## config.mk

```make
export PLATFORM = ihp-sg13g2
export DESIGN_NAME = crc_serial_engine_flat
export DESIGN_NICKNAME = d
export VERILOG_FILES = /design/src/rtl/usb_crc_pkg.sv /design/src/rtl/crc_serial_engine_if.sv /design/src/rtl/crc_lfsr_step.sv /design/src/rtl/crc_serial_engine.sv /design/src/flat_wrapper.sv
export SDC_FILE = /design/constraint.sdc
export NUM_CORES = 1
export LEC_CHECK = 0
export ABC_AREA = 0
export BUFFER_PORTS_ARGS = -buffer_cell sg13g2_buf_2
export CORE_ASPECT_RATIO = 1.5
export CORE_MARGIN = 25
export CORE_UTILIZATION = 46
export CTS_CLUSTER_SIZE = 5
export DETAILED_ROUTE_END_ITERATION = 8
export PLACE_DENSITY = 0.8
export SLEW_MARGIN = 25
export SYNTH_ARGS = -nofsm -noshare
export SYNTH_HDL_FRONTEND = slang
export SYNTH_HIERARCHICAL = 1
export SYNTH_SLANG_ARGS = --single-unit
```

## constraint.sdc

```tcl
create_clock -name clk -period 1.56 [get_ports clk]
set_clock_uncertainty 0.2 [all_clocks]
set_input_delay 0.156 -clock clk [delete_from_list [all_inputs] [get_ports clk]]
set_output_delay 0.156 -clock clk [all_outputs]
set_load 0.03 [all_outputs]
```

## src/rtl/usb_crc_pkg.sv

```systemverilog
// Shared types and polynomial constants for the USB serial CRC engines.
// CRC5 covers token packets, CRC16 covers data packets.
package usb_crc_pkg;

    typedef enum logic [1:0] {
        IDLE,
        SHIFT,
        APPEND,
        DONE
    } crc_state_e;

    typedef enum logic {
        CRC_GEN,
        CRC_CHK
    } crc_mode_e;

    // Polynomials omit the implicit x^WIDTH term.
    localparam logic [4:0]  CRC5_POLY  = 5'h05;
    localparam logic [4:0]  CRC5_RES   = 5'h0C;
    localparam logic [15:0] CRC16_POLY = 16'h8005;
    localparam logic [15:0] CRC16_RES  = 16'h800D;

endpackage

```

## src/rtl/crc_serial_engine_if.sv

```systemverilog
// Handshake bundle between the serial CRC engine and the packet FSMs.
interface crc_serial_engine_if #(
    parameter int unsigned WIDTH = 16
);
    logic             start;
    logic             mode;
    logic             bit_valid;
    logic             bit_in;
    logic             bit_last;
    logic             crc_ack;
    logic             done_ack;
    logic             crc_bit;
    logic             crc_valid;
    logic             busy;
    logic             done;
    logic             crc_ok;
    logic [WIDTH-1:0] crc_value;

    modport master (
        output start, mode, bit_valid, bit_in, bit_last, crc_ack, done_ack,
        input  crc_bit, crc_valid, busy, done, crc_ok, crc_value
    );

    modport slave (
        input  start, mode, bit_valid, bit_in, bit_last, crc_ack, done_ack,
        output crc_bit, crc_valid, busy, done, crc_ok, crc_value
    );

endinterface

```

## src/rtl/crc_lfsr_step.sv

```systemverilog
// One-bit LFSR next-state function; fb_en=0 gives a plain zero-fill left shift.
module crc_lfsr_step #(
    parameter int unsigned      WIDTH = 16,
    parameter logic [WIDTH-1:0] POLY  = 16'h8005
) (
    input  logic [WIDTH-1:0] lfsr,
    input  logic             d,
    input  logic             fb_en,
    output logic [WIDTH-1:0] lfsr_nxt
);

    logic fb;

    assign fb       = fb_en & (lfsr[WIDTH-1] ^ d);
    assign lfsr_nxt = {lfsr[WIDTH-2:0], 1'b0} ^ (fb ? POLY : '0);

endmodule

```

## src/rtl/crc_serial_engine.sv

```systemverilog
// Bit-serial CRC generator/checker: GEN appends the complemented remainder
// MSB first under crc_valid/crc_ack, CHK compares the final register to the residual.
module crc_serial_engine
    import usb_crc_pkg::*;
#(
    parameter int unsigned      WIDTH    = 16,
    parameter logic [WIDTH-1:0] POLY     = CRC16_POLY,
    parameter logic [WIDTH-1:0] INIT     = '1,
    parameter logic [WIDTH-1:0] RESIDUAL = CRC16_RES
) (
    input logic                clk,
    input logic                rst_n,
    crc_serial_engine_if.slave bus
);

    localparam int unsigned           CNT_W    = $clog2(WIDTH + 1);
    localparam logic [CNT_W-1:0]      CNT_LAST = CNT_W'(WIDTH - 1);

    crc_state_e       state;
    crc_mode_e        mode_q;
    logic [WIDTH-1:0] lfsr;
    logic [WIDTH-1:0] lfsr_nxt;
    logic [CNT_W-1:0] cnt;
    logic             busy_q;
    logic             done_q;
    logic             crc_valid_q;
    logic             crc_ok_q;

    // Feedback only while absorbing payload; APPEND just drains the register.
    crc_lfsr_step #(
        .WIDTH (WIDTH),
        .POLY  (POLY)
    ) u_step (
        .lfsr     (lfsr),
        .d        (bus.bit_in),
        .fb_en    (state == SHIFT),
        .lfsr_nxt (lfsr_nxt)
    );

    always_ff @(posedge clk or negedge rst_n) begin
        if (!rst_n) begin
            state       <= IDLE;
            mode_q      <= CRC_GEN;
            lfsr        <= INIT;
            cnt         <= '0;
            busy_q      <= 1'b0;
            done_q      <= 1'b0;
            crc_valid_q <= 1'b0;
            crc_ok_q    <= 1'b0;
        end else if (bus.start) begin
            // start aborts whatever is in flight.
            state       <= SHIFT;
            mode_q      <= crc_mode_e'(bus.mode);
            lfsr        <= INIT;
            cnt         <= '0;
            busy_q      <= 1'b1;
            done_q      <= 1'b0;
            crc_valid_q <= 1'b0;
            crc_ok_q    <= 1'b0;
        end else begin
            case (state)
                IDLE: ;
                SHIFT: begin
                    if (bus.bit_valid) begin
                        lfsr <= lfsr_nxt;
                        if (bus.bit_last) begin
                            if (mode_q == CRC_CHK) begin
                                state    <= DONE;
                                done_q   <= 1'b1;
                                crc_ok_q <= (lfsr_nxt == RESIDUAL);
                            end else begin
                                state       <= APPEND;
                                cnt         <= '0;
                                crc_valid_q <= 1'b1;
                            end
                        end
                    end
                end
                APPEND: begin
                    if (bus.crc_ack) begin
                        lfsr <= lfsr_nxt;
                        cnt  <= cnt + 1'b1;
                        if (cnt == CNT_LAST) begin
                            state       <= DONE;
                            crc_valid_q <= 1'b0;
                            done_q      <= 1'b1;
                            crc_ok_q    <= 1'b0;
                        end
                    end
                end
                DONE: begin
                    if (bus.done_ack) begin
                        state    <= IDLE;
                        busy_q   <= 1'b0;
                        done_q   <= 1'b0;
                        crc_ok_q <= 1'b0;
                    end
                end
                default: state <= IDLE;
            endcase
        end
    end

    assign bus.crc_bit   = crc_valid_q & ~lfsr[WIDTH-1];
    assign bus.crc_valid = crc_valid_q;
    assign bus.crc_value = ~lfsr;
    assign bus.busy      = busy_q;
    assign bus.done      = done_q;
    assign bus.crc_ok    = crc_ok_q;

endmodule

```

## src/flat_wrapper.sv

```systemverilog
// flat-port wrapper written by rule: the top's interface ports become plain ports
module crc_serial_engine_flat import usb_crc_pkg::*;
#(
    parameter int unsigned      WIDTH    = 16,
    parameter logic [WIDTH-1:0] POLY     = CRC16_POLY,
    parameter logic [WIDTH-1:0] INIT     = '1,
    parameter logic [WIDTH-1:0] RESIDUAL = CRC16_RES
)
  (clk, rst_n, bus_start, bus_mode, bus_bit_valid, bus_bit_in, bus_bit_last, bus_crc_ack, bus_done_ack, bus_crc_bit, bus_crc_valid, bus_busy, bus_done, bus_crc_ok, bus_crc_value);
  crc_serial_engine_if #(.WIDTH(WIDTH)) bus_i ();
  input logic clk;
  input logic rst_n;
  input wire logic [$bits(bus_i.start)-1:0] bus_start;
  input wire logic [$bits(bus_i.mode)-1:0] bus_mode;
  input wire logic [$bits(bus_i.bit_valid)-1:0] bus_bit_valid;
  input wire logic [$bits(bus_i.bit_in)-1:0] bus_bit_in;
  input wire logic [$bits(bus_i.bit_last)-1:0] bus_bit_last;
  input wire logic [$bits(bus_i.crc_ack)-1:0] bus_crc_ack;
  input wire logic [$bits(bus_i.done_ack)-1:0] bus_done_ack;
  output wire logic [$bits(bus_i.crc_bit)-1:0] bus_crc_bit;
  output wire logic [$bits(bus_i.crc_valid)-1:0] bus_crc_valid;
  output wire logic [$bits(bus_i.busy)-1:0] bus_busy;
  output wire logic [$bits(bus_i.done)-1:0] bus_done;
  output wire logic [$bits(bus_i.crc_ok)-1:0] bus_crc_ok;
  output wire logic [$bits(bus_i.crc_value)-1:0] bus_crc_value;
  assign bus_i.start = bus_start;
  assign bus_i.mode = bus_mode;
  assign bus_i.bit_valid = bus_bit_valid;
  assign bus_i.bit_in = bus_bit_in;
  assign bus_i.bit_last = bus_bit_last;
  assign bus_i.crc_ack = bus_crc_ack;
  assign bus_i.done_ack = bus_done_ack;
  assign bus_crc_bit = bus_i.crc_bit;
  assign bus_crc_valid = bus_i.crc_valid;
  assign bus_busy = bus_i.busy;
  assign bus_done = bus_i.done;
  assign bus_crc_ok = bus_i.crc_ok;
  assign bus_crc_value = bus_i.crc_value;
  crc_serial_engine #(.WIDTH(WIDTH), .POLY(POLY), .INIT(INIT), .RESIDUAL(RESIDUAL)) u_core (.clk(clk), .rst_n(rst_n), .bus(bus_i));
endmodule
```

==> results of run 1 <==
## final timing paths
path	from	endpoint	slack, ns	cells after the start
worst min-delay path	bus_done_ack	u_core/bus.done	0.04	4
min in group asynchronous	rst_n	u_core/lfsr[13]	0.32	2
worst max-delay path	u_core/state[0]	u_core/bus.crc_ok	0.14	6
max in group asynchronous	rst_n	u_core/lfsr[3]	0.54	3
worst min register to register	u_core/bus.busy	u_core/bus.busy	0.11	1
worst max register to register	u_core/state[0]	u_core/bus.crc_ok	0.14	6
## power groups by stage
stage                     clock (mW)  combinational (mW)  sequential (mW)
after detailed placement           0               0.586             1.21
final                          0.268               0.589             1.20
after global routing           0.298               0.640             1.21
after global placement             0               0.582             1.21
after CTS                      0.277               0.593             1.20
after floorplan                    0               0.442             1.26
## placed cells by master, fill, tap and decap left out
master / netlist / final
and4_1: 1 / 1
xor2_1: 1 / 1
or3_1: 1 / 1
nor4_1: 4 / 4
buf_4: 0 / 6
nor3_1: 2 / 2
a22oi_1: 2 / 2
xnor2_1: 2 / 2
nor2_1: 18 / 18
nand3b_1: 2 / 2
buf_2: 1 / 29
buf_1: 17 / 12
dfrbpq_1: 28 / 28
nand3_1: 6 / 6
a221oi_1: 3 / 3
or2_1: 3 / 3
a21oi_1: 2 / 2
nand4_1: 1 / 1
and2_1: 7 / 7
nor2b_1: 2 / 2
inv_1: 24 / 24
mux2_1: 22 / 22
nand2_1: 6 / 6
a21o_1: 6 / 6
dlygate4sd3_1: 0 / 2
nand2b_1: 2 / 2
nor2b_2: 2 / 2
nand2_2: 2 / 2
o21ai_1: 6 / 6
a21oi_2: 1 / 1
## repair_timing
item	4_1_cts	5_1_grt
hold buffers	2	0
setup buffers	0	0
hold endpoints to repair	2	0
## stage by stage
stage | utilization, % | instances | cell area [µm²] | hold WS (ns)
final | 52.2 | 205 | 3170 | 0.0378
after global routing | 52.2 | 205 | 3170 | 0.0447
after CTS | 52.2 | 205 | 3170 | 0.0296
after detailed placement | 50.4 | 198 | 3070 | 0.108
after global placement | 50.4 | 198 | 3070 | 0.105
after floorplan | - | 176 | 2900 | 0.0530
## worst min-delay path: cells and delay by family
| family | cells | cell delay (ns) |
|---|---|---|
| AND/OR/NAND/NOR | 1 | 0.05 |
| AO/OA/AOI/OAI | 2 | 0.11 |
| buffers and inverters | 1 | 0.07 |
## flip-flops by register name (all words and copies together) (netlist names)
| name | flops |
|---|---|
| u_core/bus.crc_valid | 1 |
| u_core/bus.crc_ok | 1 |
| u_core/cnt | 5 |
| u_core/bus.done | 1 |
| u_core/bus.busy | 1 |
| u_core/lfsr | 16 |
| u_core/mode_q | 1 |
| u_core/state | 2 |
## cells by family (layout without fill, tap and decap cells)
family,count (synthesis),count (layout),synth area share [%]
mux,22,22,13.8
compound gates,20,20,7.87
simple gates,59,59,18.2
buf+inv,44,73,11.4
xor+xnor,3,3,1.50
flops,28,28,47.3
## final cells by class
cell class,instances,area share (%)
repair buffers,44,12.5
multi-input cells,104,37.8
flip-flops and latches,28,43.2
clock buffers,5,2.29
inverters,24,4.12
## metal layers
layer	part of all wire (%)	track usage (%)	up-vias
Metal2	61	12.1	503
Metal1	-	-	652
Metal3	37	6.32	25
Metal4	1.9	0	0
Metal5	0	0	-
==> metrics.txt, run 1 <==
outcome=complete, no violations; worst slack, placed=0.169 ns; Leakage Power=193 nW; CP max stage delay=0.24 ns; sequential cell area fraction in the yosys report=47.3%; pin count of the biggest net entering global routing=9; Avg WL per Cell=25.1 µm; combinational share of power=28.7%; cts bufs inserted=5; first-pass GRT wire length=8030 µm; clock transition at the registers of the reported paths=0.05 ns; achievable clock frequency=0.704 GHz; clock network fraction of total power=13.1%; # clock sinks=28; internal power=1.52 mW; die height=147 µm; H-tree level count=2; Layout area overhead=9.25%; WL Metal3=1890 µm; Worst Tran Pin Value=0.239 ns; PD cells=647 nW/µm²; fin crit period=1.42 ns; Slew Limit Fails=0; cell family with most CP delay=simple AND/OR/NAND/NOR gates; area share of the largest cell type after synthesis=47.3%; Hold Path Class=input pin to flop; Root Buffer=buf_4; io pins=30; Post-DRT Antenna Nets=0; Synth Flop Type=dfrbpq_1; Req. time, crit path=1.45 ns; Tot GR Track Use=4.45%; top cells by area, synth=dfrbpq_1, mux2_1, inv_1; Clock Latency Late Sink=0.20 ns; initial antenna violation count=0; gp weighted congestion=0.462; critical path, cell by cell=nor2b_2 > nand2_2 > xnor2_1 > nand4_1 > nor4_1 > a21o_1; area of the multi-input gates=1200 µm²; router iterations before antenna repair=4; final hold vios=0; switching part of the total=26.1%; final WL=5140 µm; fillcell total=365; Slowest cell on crit path=dfrbpq_1; Avg Inst Size Synth=16.5 µm²; Mapped Cells=176; unrepaired setup endpoints after global routing=false; Storage cell area=1370 µm²; Post-CTS Resized=0; Metal2 Routed Length=3150 µm; post-synth cell types=30; Yosys top cell by area=dfrbpq_1; grt ovf=0; TAP cells=0; Synth Warn #=5; WP data arrival=1.31 ns; layout cell share with drive strength beyond 1=19.5%; Bufs on Longest Clock Path=2; Setup crit end kind=flop; 1st-iter DRT viols=57; Sw Pwr=0.536 mW; Yosys reg bits=28; worst path bufs/invs=0; vias in the first global route=1210; nets@finish=216; mapped cell area=2900 µm²; DR DRC count=0; top post-synthesis cells by count=dfrbpq_1, inv_1, mux2_1, nor2_1, buf_1; count leader, synth=dfrbpq_1; maxcap violations=0; maximum VDD drop=5290 µV; WL Metal4=99 µm; worst setup margin=0.140 ns; Worst setup SP type=flop; Mapped Nets=185; Placeable Area=6080 µm²; critical path type=flop to flop; Finish-stage setup viols=0; CTS tree=built; Ant. Diodes=0; die area=16900 µm²; Max FO, Critical Path=6; max-fanout violation count=0; detailed placement HPWL=4120 µm; Starting Density=47.8%; sequential share of power=58.3%; IO buf count=29; Via Count=1180; Rel. slew slack=90.5%; vias per cell=5.76; post-route clock period utilization=91.0%; die width=115 µm; Site Rows=25; total power=2.05 mW; setup_tns=0 ns
Power figures use the tool's default switching activity.
==> run 2, diff against run 1 <==
--- a/config.mk
+++ b/config.mk
@@ -12,9 +12,8 @@
 export CORE_UTILIZATION = 46
 export CTS_CLUSTER_SIZE = 5
 export DETAILED_ROUTE_END_ITERATION = 8
-export PLACE_DENSITY = 0.8
+export PLACE_DENSITY = 0.81
 export SLEW_MARGIN = 25
 export SYNTH_ARGS = -nofsm -noshare
 export SYNTH_HDL_FRONTEND = slang
-export SYNTH_HIERARCHICAL = 1
 export SYNTH_SLANG_ARGS = --single-unit
==> run 2 against run 1 <==
Compared with the run above:
- die area shrank 5.2%
- worst setup slack improved by 0.014 ns
- fmax is 0.99% higher
- sequential share of layout area grew 2.2 points
- global-route usage about the same
- critical endpoint is now u_core.lfsr[5]
- largest cell class unchanged
- largest power group unchanged
- highest routed layer unchanged
==> metrics.txt, run 2 <==
critical path type=flop to flop (unchanged); initial antenna violation count=0 (unchanged); Worst setup SP type=flop (unchanged); Hold Path Class=input pin to flop (unchanged); Root Buffer=buf_4 (unchanged); # clock sinks=28 (unchanged); Synth Warn #=1 (was 5); Worst Tran Pin Value=0.223 ns (was 0.239 ns); nets@finish=215 (was 216); layout cell share with drive strength beyond 1=17.6% (was 19.5%); gp weighted congestion=0.523 (was 0.462); Leakage Power=172 nW (was 193 nW); Yosys reg bits=28 (unchanged); total power=1.51 mW (was 2.05 mW); post-synth cell types=27 (was 30); first-pass GRT wire length=7650 µm (was 8030 µm); post-route clock period utilization=90.1% (was 91.0%); Post-DRT Antenna Nets=0 (unchanged); Setup crit end kind=flop (unchanged); clock transition at the registers of the reported paths=0.05 ns (about the same); grt ovf=0 (unchanged); Slew Limit Fails=0 (unchanged); Req. time, crit path=1.43 ns (was 1.45 ns); Yosys top cell by area=dfrbpq_1 (unchanged); biggest regs=u_core.lfsr (16), u_core.cnt (5), u_core.state (2) (was u_core/lfsr (16), u_core/cnt (5), u_core/state (2)); Placeable Area=5570 µm² (was 6080 µm²); final hold vios=0 (unchanged); commonest non-fill, non-tap cell in the layout=nand2_1 (was buf_2); Avg WL per Cell=24.7 µm (was 25.1 µm); maximum VDD drop=7320 µV (was 5290 µV); Ant. Diodes=0 (unchanged); Post-CTS Hold Fix Bufs=2 (unchanged); dpl cells=197 (was 198); Setup Buffers After CTS=0 (unchanged); vias in the first global route=1215 (was 1210); setup_tns=0 ns (unchanged); die width=112 µm (was 115 µm); 1st-iter DRT viols=107 (was 57); Site Rows=24 (was 25); Bufs on Longest Clock Path=2 (unchanged); Tot GR Track Use=4.45% (about the same); achievable clock frequency=0.711 GHz (was 0.704 GHz); area share of the largest cell type after synthesis=51.6% (was 47.3%); most frequent cells in the layout=nand2_1, buf_2, dfrbpq_1 (was buf_2, dfrbpq_1, inv_1); PD cells=500 nW/µm² (was 647 nW/µm²); pin count of the biggest net entering global routing=9 (unchanged); cts bufs inserted=5 (unchanged); top cells by area, synth=dfrbpq_1, nand2_1, o21ai_1 (was dfrbpq_1, mux2_1, inv_1); Synth Flop Type=dfrbpq_1 (unchanged); H-tree level count=2 (unchanged); Final Util=54.2% (was 52.2%); CTS tree=built (unchanged); Via Count=1249 (was 1180); Layout area overhead=13.6% (was 9.25%); Reg with most FFs=u_core.lfsr (was u_core/lfsr); outcome=complete, no violations (unchanged); Avg Inst Size Synth=16.8 µm² (was 16.5 µm²); Finish-stage setup viols=0 (unchanged); max FFs per register=16 (unchanged); WP data arrival=1.28 ns (was 1.31 ns); DR DRC count=0 (unchanged); Post-CTS Resized=0 (unchanged); sequential cell area fraction in the yosys report=51.6% (was 47.3%); detailed placement HPWL=3980 µm (was 4120 µm); Clock Latency Late Sink=0.19 ns (was 0.20 ns); unrepaired setup endpoints after global routing=false (unchanged); die height=143 µm (was 147 µm); max-fanout violation count=0 (unchanged); fin crit period=1.41 ns (was 1.42 ns); Mapped Nets=167 (was 185); fillcell total=326 (was 365); IO buf count=29 (unchanged); maxcap violations=0 (unchanged); Mapped Cells=158 (was 176); router iterations before antenna repair=4 (unchanged); Starting Density=47.7% (was 47.8%); count leader, synth=nand2_1 (was dfrbpq_1); io pins=30 (unchanged); TAP cells=0 (unchanged); die area=16000 µm² (was 16900 µm²); Rel. slew slack=91.1% (was 90.5%); Post-Layout Cell Count=204 (was 205); vias per cell=6.12 (was 5.76); final WL=5040 µm (was 5140 µm); mapped cell area=2660 µm² (was 2900 µm²); top post-synthesis cells by count=nand2_1, dfrbpq_1, o21ai_1, nand3_1, a21o_1 (was dfrbpq_1, inv_1, mux2_1, nor2_1, buf_1); Max FO, Critical Path=8 (was 6)
[run 2: layout make-up]
type | count | area [µm²] | area share, %
repair buffers | 50 | 434 | 14.4
inverters | 5 | 27.2 | 0.901
multi-input cells | 116 | 1120 | 36.9
clock buffers | 5 | 72.6 | 2.40
flip-flops and latches | 28 | 1370 | 45.4
[run 2: cells by family after synthesis]
kind of cell	share of synthesized area [%]
and+or+nand+nor	24.9
AOI/OAI and AO/OA	13.4
DFF	51.6
buffers and inverters	6.48
xor gates and xnor gates	1.64
muxes	2.05
[run 2: per-layer routing]
metal / wire [µm] / track usage, % / part of all wire (%) / vias to the layer above
Metal2: 2750 / 11.4 / 55 / 554
Metal3: 2180 / 6.99 / 43 / 30
Metal4: 108 / 0 / 2.1 / 0
Metal5: 0 / 0 / 0 / -
Metal1: - / - / - / 665
[run 2: path summary, 6_finish.rpt]
path                                  from                end  slack, ns  cells past startpoint
hold / removal                bus_done_ack    u_core.bus.done       0.03                      4
setup / recovery           u_core.state[0]     u_core.lfsr[5]       0.15                      6
max in group asynchronous            rst_n  u_core.bus.crc_ok       0.50                      3
min in group asynchronous            rst_n    u_core.lfsr[11]       0.37                      2
hold reg to reg            u_core.lfsr[13]    u_core.lfsr[13]       0.11                      2
setup reg to reg           u_core.state[0]     u_core.lfsr[5]       0.15                      6
[run 2: worst max-delay path: stages, from the launching register on]
cell and delay, ns:
dfrbpq_1 0.25, nor2b_2 0.12, a221oi_1 0.17, buf_1 0.17
buf_1 0.17, buf_1 0.13, o21ai_1 0.08
[run 2: metrics by stage]
stage	setup slack (ns)	hold slack, ns	instance area (µm²)
floorplan	0.345	0.0530	2660
global placement	0.216	0.0997	2920
detailed placement	0.182	0.101	2920
CTS	0.155	0.0206	3020
global route	0.0781	0.0351	3020
finish	0.154	0.0300	3020
[run 2: power breakdown]
group	switching, mW	total (mW)	internal, mW
registers	0.0309	1.05	1.02
clock network	0.138	0.257	0.118
logic	0.125	0.205	0.0804
total	0.294	1.51	1.22
==> run 3, diff against run 2 <==
--- a/config.mk
+++ b/config.mk
@@ -7,12 +7,14 @@
 export LEC_CHECK = 0
 export ABC_AREA = 0
 export BUFFER_PORTS_ARGS = -buffer_cell sg13g2_buf_2
+export CELL_PAD_IN_SITES_DETAIL_PLACEMENT = 1
+export CELL_PAD_IN_SITES_GLOBAL_PLACEMENT = 2
 export CORE_ASPECT_RATIO = 1.5
 export CORE_MARGIN = 25
-export CORE_UTILIZATION = 46
+export CORE_UTILIZATION = 36
 export CTS_CLUSTER_SIZE = 5
 export DETAILED_ROUTE_END_ITERATION = 8
-export PLACE_DENSITY = 0.81
+export PLACE_DENSITY = 0.92
 export SLEW_MARGIN = 25
 export SYNTH_ARGS = -nofsm -noshare
 export SYNTH_HDL_FRONTEND = slang
==> run 3 against run 2 <==
Compared with the run above:
- critical path depth is 1 higher
- critical endpoint is now u_core.lfsr[14]
- hold slack worse by 0.0034 ns
- fmax hardly changed
- combinational power is 7% higher
- final cell count stayed put
- via count is 2.9% higher
- sequential power hardly changed
- design area is 0.90% higher
- non-clock buffer count stayed put
- highest routed layer is now Metal5
==> metrics.txt, run 3 (synthesis results as in run 2) <==
Setup Buffers After CTS=0 (unchanged); vias per cell=6.30 (was 6.12); Final Util=42.9% (was 54.2%); flop2flop setup slack=0.15 ns (about the same); IO buf count=29 (unchanged); sequential share of power=68.2% (was 69.4%); setup_tns=0 ns (unchanged); H-tree level count=2 (unchanged); vias in the first global route=1390 (was 1215); Leakage Power=245 nW (was 172 nW); Post-CTS Hold Fix Bufs=3 (was 2); max-fanout violation count=0 (unchanged); Sw Pwr=0.315 mW (was 0.294 mW); clock transition at the registers of the reported paths=0.05 ns (about the same); fillcell total=525 (was 326); max FFs per register=16 (unchanged); Rel. slew slack=90.8% (was 91.1%); detailed placement HPWL=4750 µm (was 3980 µm); Metal3 Use GR=6.46% (was 6.99%); PD cells=504 nW/µm² (was 500 nW/µm²); critical path type=flop to flop (unchanged); Req. time, crit path=1.42 ns (was 1.43 ns); switching part of the total=20.5% (was 19.4%); Worst Tran Pin Value=0.231 ns (was 0.223 ns); achievable clock frequency=0.711 GHz (about the same); Layout area overhead=14.6% (was 13.6%); 1st-iter DRT viols=133 (was 107); maximum VDD drop=3860 µV (was 7320 µV); Avg WL per Cell=28.7 µm (was 24.7 µm); unrepaired setup endpoints after global routing=false (unchanged); Reg with most FFs=u_core.lfsr (unchanged); reg2reg start=u_core.state[0] (unchanged); most frequent cells in the layout=nand2_1, buf_2, dfrbpq_1 (unchanged); Bufs on Longest Clock Path=2 (unchanged); grt Metal2 use=12.6% (was 11.4%); die width=120 µm (was 112 µm); total power=1.54 mW (was 1.51 mW); TAP cells=0 (unchanged); area of the multi-input gates=1120 µm² (unchanged); cts bufs inserted=5 (unchanged); critical path, cell by cell=nor2b_2 > a221oi_1 > buf_2 > buf_8 > buf_1 > nand2_1 > o21ai_1 (was nor2b_2 > a221oi_1 > buf_1 > buf_1 > buf_1 > o21ai_1); R2R depth=7 (was 6); fin crit period=1.41 ns (about the same); die height=155 µm (was 143 µm); Site Rows=27 (was 24); outcome=complete, no violations (unchanged); Post-Layout Cell Count=204 (unchanged); Via Count=1285 (was 1249); post-route clock period utilization=90.2% (was 90.1%); nets@finish=215 (unchanged); Finish-stage setup viols=0 (unchanged); final hold vios=0 (unchanged); Tot GR Track Use=4.60% (was 4.45%); Post-Layout Inst Area=3050 µm² (was 3020 µm²); CTS tree=built (unchanged); Hold Path Class=input pin to flop (unchanged); internal power=1.22 mW (about the same); biggest regs=u_core.lfsr (16), u_core.cnt (5), u_core.state (2) (unchanged); Slew Limit Fails=0 (unchanged); Clock Latency Late Sink=0.20 ns (was 0.19 ns); Slowest cell on crit path=dfrbpq_1 (unchanged); final WL=5850 µm (was 5040 µm); initial antenna violation count=0 (unchanged); dpl cells=196 (was 197); hold path start=bus_crc_ack (was bus_done_ack); worst path bufs/invs=3 (unchanged); # clock sinks=28 (unchanged); io pins=30 (unchanged); Starting Density=37.4% (was 47.7%); DR DRC count=0 (unchanged); die area=18700 µm² (was 16000 µm²); CP max stage delay=0.25 ns (about the same); router iterations before antenna repair=4 (unchanged); combinational share of power=14.2% (was 13.6%); grt ovf=0 (unchanged); WP data arrival=1.27 ns (was 1.28 ns); Worst setup SP type=flop (unchanged); pin count of the biggest net entering global routing=9 (unchanged); layout cell share with drive strength beyond 1=18.6% (was 17.6%); r2r endpoint=u_core.lfsr[14] (was u_core.lfsr[5]); Max FO, Critical Path=8 (unchanged); Placeable Area=7100 µm² (was 5570 µm²); hold depth=3 (was 4); first-pass GRT wire length=9310 µm (was 7650 µm); Post-DRT Antenna Nets=0 (unchanged); Metal4 Use GR=0% (unchanged); maxcap violations=0 (unchanged); Setup crit end kind=flop (unchanged); placed instance area=2930 µm² (was 2920 µm²); Root Buffer=buf_4 (unchanged); most crowded layer after global routing=Metal2 (unchanged); gp weighted congestion=0.500 (was 0.523); Post-CTS Resized=0 (unchanged); Ant. Diodes=0 (unchanged); Storage cell area=1370 µm² (unchanged); Hold EP=u_core.cnt[0] (was u_core.bus.done); cell family with most CP delay=buffers and inverters (unchanged); clock network fraction of total power=17.6% (was 17.0%)
-- run 3: cell count changes in the layout (fill, tap and decap cells not counted) --
cell / before / now
buf_1: 19 / 16
buf_2: 29 / 30
buf_8: 0 / 1
dlygate4sd3_1: 2 / 3
-- run 3: layout make-up --
class	count	share of cell area, %
flip-flops and latches	28	45.0
repair buffers	50	15.1
clock buffers	5	2.38
inverters	5	0.893
multi-input cells	116	36.6
-- run 3: routing by layer --
metal   share of wire (%)  wire, µm
Metal4                1.6        94
Metal3                 40      2350
Metal5               0.14         8
Metal2                 58      3400
-- run 3: worst max path at each step --
stage                    startpoint         endpoint  cells after the start  slack (ns)
global placement    u_core.state[0]   u_core.lfsr[1]                      7        0.24
detailed placement  u_core.state[0]  u_core.lfsr[14]                      7        0.18
finish              u_core.state[0]  u_core.lfsr[14]                      7        0.15
CTS                 u_core.state[0]  u_core.lfsr[14]                      7        0.15
global route        u_core.state[0]  u_core.lfsr[14]                      7        0.03
floorplan           u_core.state[0]   u_core.lfsr[8]                      6        0.35
-- run 3: power by group through the flow --
stage | logic, mW | registers (mW) | clock network [mW]
5_1_grt | 0.240 | 1.05 | 0.304
3_5_place_dp | 0.217 | 1.06 | 0
2_1_floorplan | 0.117 | 1.08 | 0
4_1_cts | 0.223 | 1.05 | 0.280
3_3_place_gp | 0.209 | 1.06 | 0
6_report | 0.219 | 1.05 | 0.270
-- run 3: stage by stage --
stage,worst slack (ns),hold WS [ns]
after detailed placement,0.176,0.105
after global placement,0.237,0.0911
after global routing,0.0273,0.0208
final,0.153,0.0266
after floorplan,0.345,0.0530
after CTS,0.151,0.0155
-- run 3: tightest hold or removal path, stage by stage --
cell     delay [ns]
buf_2          0.07
nand3_1        0.09
o21ai_1        0.07
